`src/rtl/arm7tdmi_cp_responder_pkg.sv`:
```
// Shared types for the ARM7TDMI coprocessor responder: modes, coprocessor ops,
// responder states, CDP opcodes and instruction field positions.
package arm7tdmi_cp_responder_pkg;

  typedef enum logic [4:0] {
    MODE_USER       = 5'b10000,
    MODE_FIQ        = 5'b10001,
    MODE_IRQ        = 5'b10010,
    MODE_SUPERVISOR = 5'b10011,
    MODE_ABORT      = 5'b10111,
    MODE_UNDEF      = 5'b11011,
    MODE_SYSTEM     = 5'b11111
  } processor_mode_t;

  typedef enum logic [2:0] {
    CP_OP_NONE = 3'd0,
    CP_OP_CDP  = 3'd1,
    CP_OP_MCR  = 3'd2,
    CP_OP_MRC  = 3'd3,
    CP_OP_LDC  = 3'd4,
    CP_OP_STC  = 3'd5
  } cp_op_t;

  typedef enum logic [2:0] {
    ST_IDLE      = 3'd0,
    ST_CDP_BUSY  = 3'd1,
    ST_MCR_WAIT  = 3'd2,
    ST_MRC_DRIVE = 3'd3,
    ST_LDC_XFER  = 3'd4,
    ST_STC_XFER  = 3'd5,
    ST_DONE      = 3'd6
  } cp_state_t;

  localparam logic [3:0] CP_OPC_MOV = 4'd0;
  localparam logic [3:0] CP_OPC_ADD = 4'd1;
  localparam logic [3:0] CP_OPC_SUB = 4'd2;
  localparam logic [3:0] CP_OPC_EOR = 4'd3;

  localparam int INSTR_CPNUM_LSB = 8;
  localparam int INSTR_CRN_LSB   = 16;
  localparam int INSTR_CRD_LSB   = 12;
  localparam int INSTR_CRM_LSB   = 0;
  localparam int INSTR_OPC1_LSB  = 20;
  localparam int INSTR_L_BIT     = 20;
  localparam int INSTR_N_BIT     = 22;
  localparam int INSTR_RT_BIT    = 4;

  function automatic logic [31:0] cdp_alu(input logic [3:0] opc1,
                                          input logic [31:0] a,
                                          input logic [31:0] b);
    logic [31:0] r;
    case (opc1)
      CP_OPC_MOV: r = b;
      CP_OPC_ADD: r = a + b;
      CP_OPC_SUB: r = a - b;
      CP_OPC_EOR: r = a ^ b;
      default:    r = 32'd0;
    endcase
    return r;
  endfunction

endpackage

```
`src/rtl/arm7tdmi_cp_responder_if.sv`:
```
// Core <-> coprocessor handshake bundle; master is the core, slave the responder.
interface arm7tdmi_cp_responder_if;
  import arm7tdmi_cp_responder_pkg::*;

  logic            cpi;
  logic [31:0]     cp_instr;
  processor_mode_t cp_mode;
  logic            cpa;
  logic            cpb;
  logic            cp_done;
  logic [31:0]     core_wdata;
  logic            core_wvalid;
  logic [31:0]     cp_rdata;
  logic            cp_rvalid;
  logic            cp_rready;
  logic            cp_last;

  modport master (
    output cpi, cp_instr, cp_mode, core_wdata, core_wvalid, cp_rready,
    input  cpa, cpb, cp_done, cp_rdata, cp_rvalid, cp_last
  );

  modport slave (
    input  cpi, cp_instr, cp_mode, core_wdata, core_wvalid, cp_rready,
    output cpa, cpb, cp_done, cp_rdata, cp_rvalid, cp_last
  );
endinterface

```
`src/rtl/arm7tdmi_cp_decode.sv`:
```
// Combinational decode of a coprocessor instruction into op, fields and absent flag.
// ARM7TDMI_CP_PRIV_CHECK_EN: user-mode instructions are reported absent.
module arm7tdmi_cp_decode
  import arm7tdmi_cp_responder_pkg::*;
#(
  parameter logic [3:0] CP_NUM = 4'd7
) (
  input  logic [31:0]     instr,
  input  processor_mode_t cp_mode,
  output cp_op_t          op,
  output logic            absent,
  output logic [3:0]      crn,
  output logic [3:0]      crd,
  output logic [3:0]      crm,
  output logic [3:0]      opc1,
  output logic            n_bit
);

  logic priv_fault_s;
  logic unused_bits_s;

`ifdef ARM7TDMI_CP_PRIV_CHECK_EN
  assign priv_fault_s = (cp_mode == MODE_USER);
`else
  logic unused_mode_s;
  assign unused_mode_s = ^cp_mode;
  assign priv_fault_s  = 1'b0;
`endif

  assign unused_bits_s = ^{instr[31:28], instr[7:5]};

  assign crn   = instr[INSTR_CRN_LSB  +: 4];
  assign crd   = instr[INSTR_CRD_LSB  +: 4];
  assign crm   = instr[INSTR_CRM_LSB  +: 4];
  assign opc1  = instr[INSTR_OPC1_LSB +: 4];
  assign n_bit = instr[INSTR_N_BIT];

  // Classify the encoding, then fold every reason to refuse into one flag.
  always_comb begin
    op = CP_OP_NONE;
    if (instr[27:24] == 4'b1110) begin
      if (!instr[INSTR_RT_BIT]) begin
        op = CP_OP_CDP;
      end else if (instr[INSTR_L_BIT]) begin
        op = CP_OP_MRC;
      end else begin
        op = CP_OP_MCR;
      end
    end else if (instr[27:25] == 3'b110) begin
      op = instr[INSTR_L_BIT] ? CP_OP_LDC : CP_OP_STC;
    end else begin
      op = CP_OP_NONE;
    end

    absent = (op == CP_OP_NONE)
          || (instr[INSTR_CPNUM_LSB +: 4] != CP_NUM)
          || ((op == CP_OP_CDP) && (opc1 > CP_OPC_EOR))
          || priv_fault_s;
  end

endmodule

```
`src/rtl/arm7tdmi_cp_responder.sv`:
```
// ARM7TDMI coprocessor responder: handshake FSM, transfer counters and CR0-CR15.
// ARM7TDMI_CP_PRIV_CHECK_EN (see decode) rejects user-mode instructions.
module arm7tdmi_cp_responder
  import arm7tdmi_cp_responder_pkg::*;
#(
  parameter logic [3:0] CP_NUM          = 4'd7,
  parameter int         CDP_BUSY_CYCLES = 3,
  parameter int         LONG_XFER_WORDS = 4
) (
  input logic                     clk,
  input logic                     rst,
  arm7tdmi_cp_responder_if.slave  cp
);

  localparam logic [7:0] BUSY_INIT  = 8'(CDP_BUSY_CYCLES);
  localparam logic [4:0] WORDS_LONG = 5'(LONG_XFER_WORDS);

  cp_op_t      op_s;
  logic        absent_s;
  logic [3:0]  crn_s, crd_s, crm_s, opc1_s;
  logic        n_bit_s;
  logic [4:0]  words_s;

  cp_state_t   state_r;
  logic [31:0] cr_r [16];
  logic [3:0]  crd_r, crn_r, crm_r, opc1_r, idx_r;
  logic [4:0]  remain_r;
  logic [7:0]  busy_cnt_r;
  logic        cpa_r, cpb_r, done_r, rvalid_r, last_r;
  logic [31:0] rdata_r;

  arm7tdmi_cp_decode #(.CP_NUM(CP_NUM)) u_decode (
    .instr   (cp.cp_instr),
    .cp_mode (cp.cp_mode),
    .op      (op_s),
    .absent  (absent_s),
    .crn     (crn_s),
    .crd     (crd_s),
    .crm     (crm_s),
    .opc1    (opc1_s),
    .n_bit   (n_bit_s)
  );

  assign words_s = n_bit_s ? WORDS_LONG : 5'd1;

  // Handshake FSM with registered outputs; the register file shares this block.
  always_ff @(posedge clk) begin
    if (rst) begin
      state_r    <= ST_IDLE;
      cpa_r      <= 1'b0;
      cpb_r      <= 1'b0;
      done_r     <= 1'b0;
      rvalid_r   <= 1'b0;
      last_r     <= 1'b0;
      rdata_r    <= 32'd0;
      crd_r      <= 4'd0;
      crn_r      <= 4'd0;
      crm_r      <= 4'd0;
      opc1_r     <= 4'd0;
      idx_r      <= 4'd0;
      remain_r   <= 5'd0;
      busy_cnt_r <= 8'd0;
      for (int i = 0; i < 16; i++) begin
        cr_r[i] <= 32'd0;
      end
    end else begin
      cpa_r <= 1'b0;
      case (state_r)
        ST_IDLE: begin
          if (cp.cpi) begin
            crd_r  <= crd_s;
            crn_r  <= crn_s;
            crm_r  <= crm_s;
            opc1_r <= opc1_s;
            idx_r  <= crd_s;
            if (absent_s) begin
              cpa_r <= 1'b1;
            end else begin
              case (op_s)
                CP_OP_CDP: begin
                  if (BUSY_INIT == 8'd0) begin
                    cr_r[crd_s] <= cdp_alu(opc1_s, cr_r[crn_s], cr_r[crm_s]);
                    done_r      <= 1'b1;
                    state_r     <= ST_DONE;
                  end else begin
                    cpb_r      <= 1'b1;
                    busy_cnt_r <= BUSY_INIT;
                    state_r    <= ST_CDP_BUSY;
                  end
                end
                CP_OP_MCR: begin
                  cpb_r   <= 1'b1;
                  state_r <= ST_MCR_WAIT;
                end
                CP_OP_MRC: begin
                  rvalid_r <= 1'b1;
                  rdata_r  <= cr_r[crn_s];
                  state_r  <= ST_MRC_DRIVE;
                end
                CP_OP_LDC: begin
                  remain_r <= words_s;
                  last_r   <= (words_s == 5'd1);
                  state_r  <= ST_LDC_XFER;
                end
                CP_OP_STC: begin
                  remain_r <= words_s;
                  last_r   <= (words_s == 5'd1);
                  rvalid_r <= 1'b1;
                  rdata_r  <= cr_r[crd_s];
                  state_r  <= ST_STC_XFER;
                end
                default: state_r <= ST_IDLE;
              endcase
            end
          end
        end
        ST_CDP_BUSY: begin
          if (busy_cnt_r <= 8'd1) begin
            cr_r[crd_r] <= cdp_alu(opc1_r, cr_r[crn_r], cr_r[crm_r]);
            cpb_r       <= 1'b0;
            done_r      <= 1'b1;
            state_r     <= ST_DONE;
          end else begin
            busy_cnt_r <= busy_cnt_r - 8'd1;
          end
        end
        ST_MCR_WAIT: begin
          if (cp.core_wvalid) begin
            cr_r[crn_r] <= cp.core_wdata;
            cpb_r       <= 1'b0;
            done_r      <= 1'b1;
            state_r     <= ST_DONE;
          end
        end
        ST_MRC_DRIVE: begin
          if (cp.cp_rready) begin
            rvalid_r <= 1'b0;
            rdata_r  <= 32'd0;
            done_r   <= 1'b1;
            state_r  <= ST_DONE;
          end
        end
        ST_LDC_XFER: begin
          if (cp.core_wvalid) begin
            cr_r[idx_r] <= cp.core_wdata;
            if (remain_r == 5'd1) begin
              last_r  <= 1'b0;
              done_r  <= 1'b1;
              state_r <= ST_DONE;
            end else begin
              idx_r    <= idx_r + 4'd1;
              remain_r <= remain_r - 5'd1;
              last_r   <= (remain_r == 5'd2);
            end
          end
        end
        ST_STC_XFER: begin
          if (cp.cp_rready) begin
            if (remain_r == 5'd1) begin
              rvalid_r <= 1'b0;
              rdata_r  <= 32'd0;
              last_r   <= 1'b0;
              done_r   <= 1'b1;
              state_r  <= ST_DONE;
            end else begin
              // The 4-bit index wraps CR15 -> CR0 on its own.
              idx_r    <= idx_r + 4'd1;
              rdata_r  <= cr_r[idx_r + 4'd1];
              remain_r <= remain_r - 5'd1;
              last_r   <= (remain_r == 5'd2);
            end
          end
        end
        ST_DONE: begin
          done_r  <= 1'b0;
          state_r <= ST_IDLE;
        end
        default: state_r <= ST_IDLE;
      endcase
    end
  end

  assign cp.cpa       = cpa_r;
  assign cp.cpb       = cpb_r;
  assign cp.cp_done   = done_r;
  assign cp.cp_rdata  = rdata_r;
  assign cp.cp_rvalid = rvalid_r;
  assign cp.cp_last   = last_r;

endmodule

```
`src/flat_wrapper.sv`:
```
// flat-port wrapper written by rule: the top's interface ports become plain ports
module arm7tdmi_cp_responder_flat import arm7tdmi_cp_responder_pkg::*;
#(
  parameter logic [3:0] CP_NUM          = 4'd7,
  parameter int         CDP_BUSY_CYCLES = 3,
  parameter int         LONG_XFER_WORDS = 4
)
  (clk, rst, cp_cpi, cp_cp_instr, cp_cp_mode, cp_core_wdata, cp_core_wvalid, cp_cp_rready, cp_cpa, cp_cpb, cp_cp_done, cp_cp_rdata, cp_cp_rvalid, cp_cp_last);
  arm7tdmi_cp_responder_if cp_i ();
  input logic clk;
  input logic rst;
  input wire logic [$bits(cp_i.cpi)-1:0] cp_cpi;
  input wire logic [$bits(cp_i.cp_instr)-1:0] cp_cp_instr;
  input wire logic [$bits(cp_i.cp_mode)-1:0] cp_cp_mode;
  input wire logic [$bits(cp_i.core_wdata)-1:0] cp_core_wdata;
  input wire logic [$bits(cp_i.core_wvalid)-1:0] cp_core_wvalid;
  input wire logic [$bits(cp_i.cp_rready)-1:0] cp_cp_rready;
  output wire logic [$bits(cp_i.cpa)-1:0] cp_cpa;
  output wire logic [$bits(cp_i.cpb)-1:0] cp_cpb;
  output wire logic [$bits(cp_i.cp_done)-1:0] cp_cp_done;
  output wire logic [$bits(cp_i.cp_rdata)-1:0] cp_cp_rdata;
  output wire logic [$bits(cp_i.cp_rvalid)-1:0] cp_cp_rvalid;
  output wire logic [$bits(cp_i.cp_last)-1:0] cp_cp_last;
  assign cp_i.cpi = cp_cpi;
  assign cp_i.cp_instr = cp_cp_instr;
  assign cp_i.cp_mode = cp_cp_mode;
  assign cp_i.core_wdata = cp_core_wdata;
  assign cp_i.core_wvalid = cp_core_wvalid;
  assign cp_i.cp_rready = cp_cp_rready;
  assign cp_cpa = cp_i.cpa;
  assign cp_cpb = cp_i.cpb;
  assign cp_cp_done = cp_i.cp_done;
  assign cp_cp_rdata = cp_i.cp_rdata;
  assign cp_cp_rvalid = cp_i.cp_rvalid;
  assign cp_cp_last = cp_i.cp_last;
  arm7tdmi_cp_responder #(.CP_NUM(CP_NUM), .CDP_BUSY_CYCLES(CDP_BUSY_CYCLES), .LONG_XFER_WORDS(LONG_XFER_WORDS)) u_core (.clk(clk), .rst(rst), .cp(cp_i));
endmodule
```
`config.mk`:
```
export PLATFORM = asap7
export DESIGN_NAME = arm7tdmi_cp_responder_flat
export DESIGN_NICKNAME = d
export VERILOG_FILES = /design/src/rtl/arm7tdmi_cp_responder_pkg.sv /design/src/rtl/arm7tdmi_cp_responder_if.sv /design/src/rtl/arm7tdmi_cp_decode.sv /design/src/rtl/arm7tdmi_cp_responder.sv /design/src/flat_wrapper.sv
export SDC_FILE = /design/constraint.sdc
export NUM_CORES = 2
export LEC_CHECK = 0
export BUFFER_PORTS_ARGS = -buffer_cell BUFx2_ASAP7_75t_R
export CAP_MARGIN = 20
export CORE_ASPECT_RATIO = 1.2
export CORE_UTILIZATION = 30
export CORNER = BC
export DETAILED_ROUTE_END_ITERATION = 6
export PLACE_DENSITY = 0.5
export SETUP_SLACK_MARGIN = 15.0
export SYNTH_ARGS = -nofsm -noshare
export SYNTH_HDL_FRONTEND = slang
export SYNTH_SLANG_ARGS = --single-unit
```
`constraint.sdc`:
```
# times in ps, capacitances in fF
create_clock -name clk -period 1160 [get_ports clk]
set_input_delay 0 -clock clk [delete_from_list [all_inputs] [get_ports clk]]
set_output_delay 0 -clock clk [all_outputs]
set_load 5 [all_outputs]
```
==> results <==
- The height of the die is 61 µm.
- The flow ran to the end, but the final reports show violations.
- The number of synthesis warnings is 1.
- Leaving out fill and tap cells, the most frequent cells in the layout are 1188 x OA211x2_ASAP7_75t_R, 1149 x NAND2x1_ASAP7_75t_R, 809 x AO21x1_ASAP7_75t_R.
- The final total power is 6.793 mW.
- The number of failing hold endpoints at the final stage is 0.
- The width of the die is 51.17 µm.
- The count of max-cap constraint violations is 0.
- In the post-synthesis netlist, the biggest area contributors are DFFHQNx1_ASAP7_75t_R 20%, OA211x2_ASAP7_75t_R 16%, NAND2x1_ASAP7_75t_R 12%, AO21x1_ASAP7_75t_R 8.1%, OR3x1_ASAP7_75t_R 7.3%.
- For this run, the post-layout net count is 7646.
- The relative max-transition margin is -0.2603.
- The shortest clock period the worst path allows after layout is a little over 900 ps.
- The placeable core region is around 0.0029 mm².
- The wire length on M3 is 18720 µm.
- The routed design has 39210 µm of wire.
- The mean area per synthesized cell is between 0.1 and 0.15 µm².
- The clock edge transition at the registers on the reported setup and hold paths is approximately 17 ps.
- The final count of pins violating max slew is 116.
- The required time at the worst-slack endpoint is around 1200 ps.
- The worst-case IR drop observed on VDD is 0.002958 V.
- The number of global-route vias before repair is just under 70000.
- On the final layout, the worst clock skew is ~11 ps.
- Of the synthesized area, sequential elements account for 0.1987.
- The filler-free cell count of the finished design is 8143.
- The largest fanout of any net on the critical path is 63.
- Dividing the detail-routed via count by the number of cells gives 10.36.
- The final design utilization is 0.3025.
- In this run, synthesis produced a sequential element count of 593.
- Setup repair after global routing left no endpoint under its margin.
- The number of cells in the design after placement is 7871.
- The worst hold-check path type is primary input to flop.
- In this run the most critical hold path is launched from cp_cp_instr[21].
- Entering global routing, the biggest net connects roughly 130 pins.
- The global routing usage summed across all routing layers is 0.1421.
- TritonCTS built the clock tree.
- The kind of end point of the critical path is a flop.
- Across all layers, the routed design uses 84370 vias.
- The number of clock buffers added by TritonCTS is 36.
- For this run, the leading register cell type out of synthesis is DFFHQNx1_ASAP7_75t_R.
- For this block, wires on M2 add up to about 12000 µm.
- The last weighted congestion value of the routability-driven placer is 0.6231.
- The standard-cell row count is ~220.
- The count of cells along the worst hold path is 8.
- The register-to-register path setup slack is 245 ps.
- The synthesized design spends more area on one cell type than any other, namely DFFHQNx1_ASAP7_75t_R.
- After routing, the total negative slack on setup checks comes to 0 ps.
- From synthesis to final layout, the design area changed by 0.5243%.
- After clock tree synthesis, the repair step resized 0 gates.
- The highest attainable clock frequency is roughly 1100 MHz.
- The clock drives 593 sinks.
- The number of cells produced by synthesis is 8013.
- The H-tree depth is 2.
- The count of nets left with antenna violations once routing finished came out at 0.
- On the worst path, the slowest cell contributes a delay of 98 ps.
- The final period utilization is 0.7888.
- The mapped cell area is 870.3 µm².
- Of the cells placed in the final design, the portion with a size suffix greater than 1 is 0.3461.
- The total congestion overflow is 0.
- The arrival time reported for the critical path endpoint is 975 ps.
- The endpoint with the worst hold slack is u_core.opc1_r[1]$_SDFFE_PP0P_.
- The number of DRC violations after detailed-routing iteration 0 is 2478.
- The first global-routing pass estimated 51140 µm of wire.
- Setup violations remaining at the end of the flow were counted as 0.
- The critical register-to-register path endpoint is u_core.cr_r[7][21]$_SDFFCE_PN0P_.
- The share of synthesized area in the top cell type comes to 0.1987.
- The number of setup buffers added after CTS is 0.
- The filler cell count in the final layout is 13630.
- Synthesis produced a netlist with a net count of 8089.
- Detailed placement ended at an HPWL of 23180 µm.
- approximately 110 I/O pins were placed.
- Of all flip-flops after synthesis, the portion carrying an async set or reset was 0.
- The detailed-routed wire length on M4 is 5827 µm.
- Dividing the detail-routed wire length by the instance count gives roughly 4.8 µm.
- After synthesis, the netlist uses 53 different library cells.
- The DRC violation count after routing is 0.
- The nature of the critical path startpoint is a flop.
- The total of hold buffers inserted after clock tree synthesis is 205.
- The initial utilization of the core area, before any placement, comes to 0.3009.
- The cell sitting at the root of the clock tree is a BUFx16f_ASAP7_75t_R.
- In this run the tool buffered the top-level ports with 98 buffer cells.
- Measured in cells, the most critical reg-to-reg path has a length of 17.
- The clock passes through at most 3 buffers.
- The most common cell after layout, fill and taps aside is OA211x2_ASAP7_75t_R.
- The count of TritonRoute iterations in the first routing pass is 6.
- The leakage power figure is 651.0 nW.
- The checks that failed: slew limit.
- The worst setup path is of the flop to flop kind.
- For this design the ratio of total power to cell area is 7765 mW/mm².
- The slew at the pin closest to its max-slew limit is 403.3 ps.
- The die covers around 0.0031 mm².
- At the later pin of the worst-skew pair, clock insertion delay measures about 79 ps.
- The number of antenna diodes in the final layout is 0.
- The signal on the critical path passes through INVx3 > BUFx6f > BUFx3 > AND2x2 > AO22x1 > OR3x1 > NAND2x1 > OR4x1 > OA211x2 > OR5x1 > AND2x4 > AO21x2 > AOI221x1 > AO21x1 > AO21x1 > AO22x1 > OAI21x1.
- The cell at the slowest stage of the critical path is DFFHQNx3_ASAP7_75t_R.
cell usage after synthesis, types with 16 or more instances:
cell type	number
OA211x2_ASAP7_75t_R	1188
NAND2x1_ASAP7_75t_R	1154
BUFx2_ASAP7_75t_R	864
AO21x1_ASAP7_75t_R	809
OR3x1_ASAP7_75t_R	729
DFFHQNx1_ASAP7_75t_R	593
INVx1_ASAP7_75t_R	520
OA21x2_ASAP7_75t_R	411
AND3x1_ASAP7_75t_R	390
OAI21x1_ASAP7_75t_R	258
AND2x2_ASAP7_75t_R	237
NOR2x1_ASAP7_75t_R	173
OR2x2_ASAP7_75t_R	66
XNOR2x2_ASAP7_75t_R	56
AO221x1_ASAP7_75t_R	46
AO22x1_ASAP7_75t_R	44
AO31x2_ASAP7_75t_R	42
AO32x1_ASAP7_75t_R	40
OR4x1_ASAP7_75t_R	40
BUFx3_ASAP7_75t_R	38
AND4x1_ASAP7_75t_R	32
AOI21x1_ASAP7_75t_R	32
NOR3x1_ASAP7_75t_R	29
XOR2x2_ASAP7_75t_R	27
AOI211x1_ASAP7_75t_R	24
NAND3x1_ASAP7_75t_R	22
OA33x2_ASAP7_75t_R	22
AOI22x1_ASAP7_75t_R	16
through the flow:
step,hold slack [ps],instance area [µm²],worst slack (ps)
after floorplan,11.08,870.3,567.9
after global placement,23.81,838.2,315.1
after detailed placement,23.87,838.5,319.3
after CTS,0.3692,874.2,307.8
after global routing,12.06,874.8,253.6
final,19.17,874.8,245.0
logic make-up (layout without fill, tap and decap cells):
logic type               count (synthesis)  in the layout  share of synthesized area
adder cells (fa/ha/maj)                 17             17                   0.002731
XOR/XNOR                                84             84                    0.01550
buffers and inverters                 1446           1030                     0.1064
AND/OR/NAND/NOR                       2906           2906                     0.2991
AO/OA/AOI/OAI                         2967           2967                     0.3776
flip-flops                             593            593                     0.1987
worst max path at each step:
stage	from	endpoint	cells after the start
after CTS	flop	u_core.cr_r[8][21]$_SDFFCE_PN0P_	17
after floorplan	flop	u_core.cr_r[0][25]$_SDFFCE_PN0P_	24
after global placement	flop	u_core.cr_r[6][21]$_SDFFCE_PN0P_	17
after global routing	flop	u_core.cr_r[2][21]$_SDFFCE_PN0P_	17
after detailed placement	flop	u_core.cr_r[7][21]$_SDFFCE_PN0P_	17
final	flop	u_core.cr_r[7][21]$_SDFFCE_PN0P_	17
where the power goes:
part	internal, mW	leakage, nW	total, mW	switching (mW)
Clock	0.499	20.5	0.833	0.334
Sequential	0.900	98.2	1.04	0.137
Combinational	2.05	532	4.92	2.87
area by class of cell:
cell class	instances	area [µm²]	area share
clock buffer	55	19.23	0.02198
clock inverter	10	1.502	0.001717
inverter	522	23.07	0.02637
multi-input combinational	5974	605.0	0.6916
sequential	593	173.1	0.1979
tap	546	15.92	0.01820
timing repair buffer	443	36.99	0.04228
routing by layer:
| metal | track usage | share of wire | up-vias |
|---|---|---|---|
| M7 | 0.003431 | 0.0029 | - |
| M6 | 0.001340 | 0.0015 | 8 |
| M5 | 0.04922 | 0.057 | 32 |
| M4 | 0.05476 | 0.15 | 1035 |
| M3 | 0.2919 | 0.48 | 8528 |
| M2 | 0.2940 | 0.31 | 47050 |
| M1 | - | - | 27710 |
sequential cells by signal (all words and copies together) (netlist names), named ones only:
name	cells
u_core.crm_r	4
u_core.cp.cp_rvalid	1
u_core.cp.cp_rdata	32
u_core.cp.cp_done	1
u_core.remain_r	5
u_core.state_r	3
u_core.idx_r	4
u_core.cp.cpb	1
u_core.crn_r	4
u_core.busy_cnt_r	8
u_core.cr_r	512
u_core.crd_r	4
u_core.cp.cp_last	1
u_core.cp.cpa	1
u_core.opc1_r	4
critical path: cells and delay by family, from the launching register on:
kind                   cells  cell delay [ps]
buffers and inverters      3              169
AO/OA/AOI/OAI              8              232
AND/OR/NAND/NOR            6              245
flip-flops                 1               98
Power figures use the tool's default switching activity.
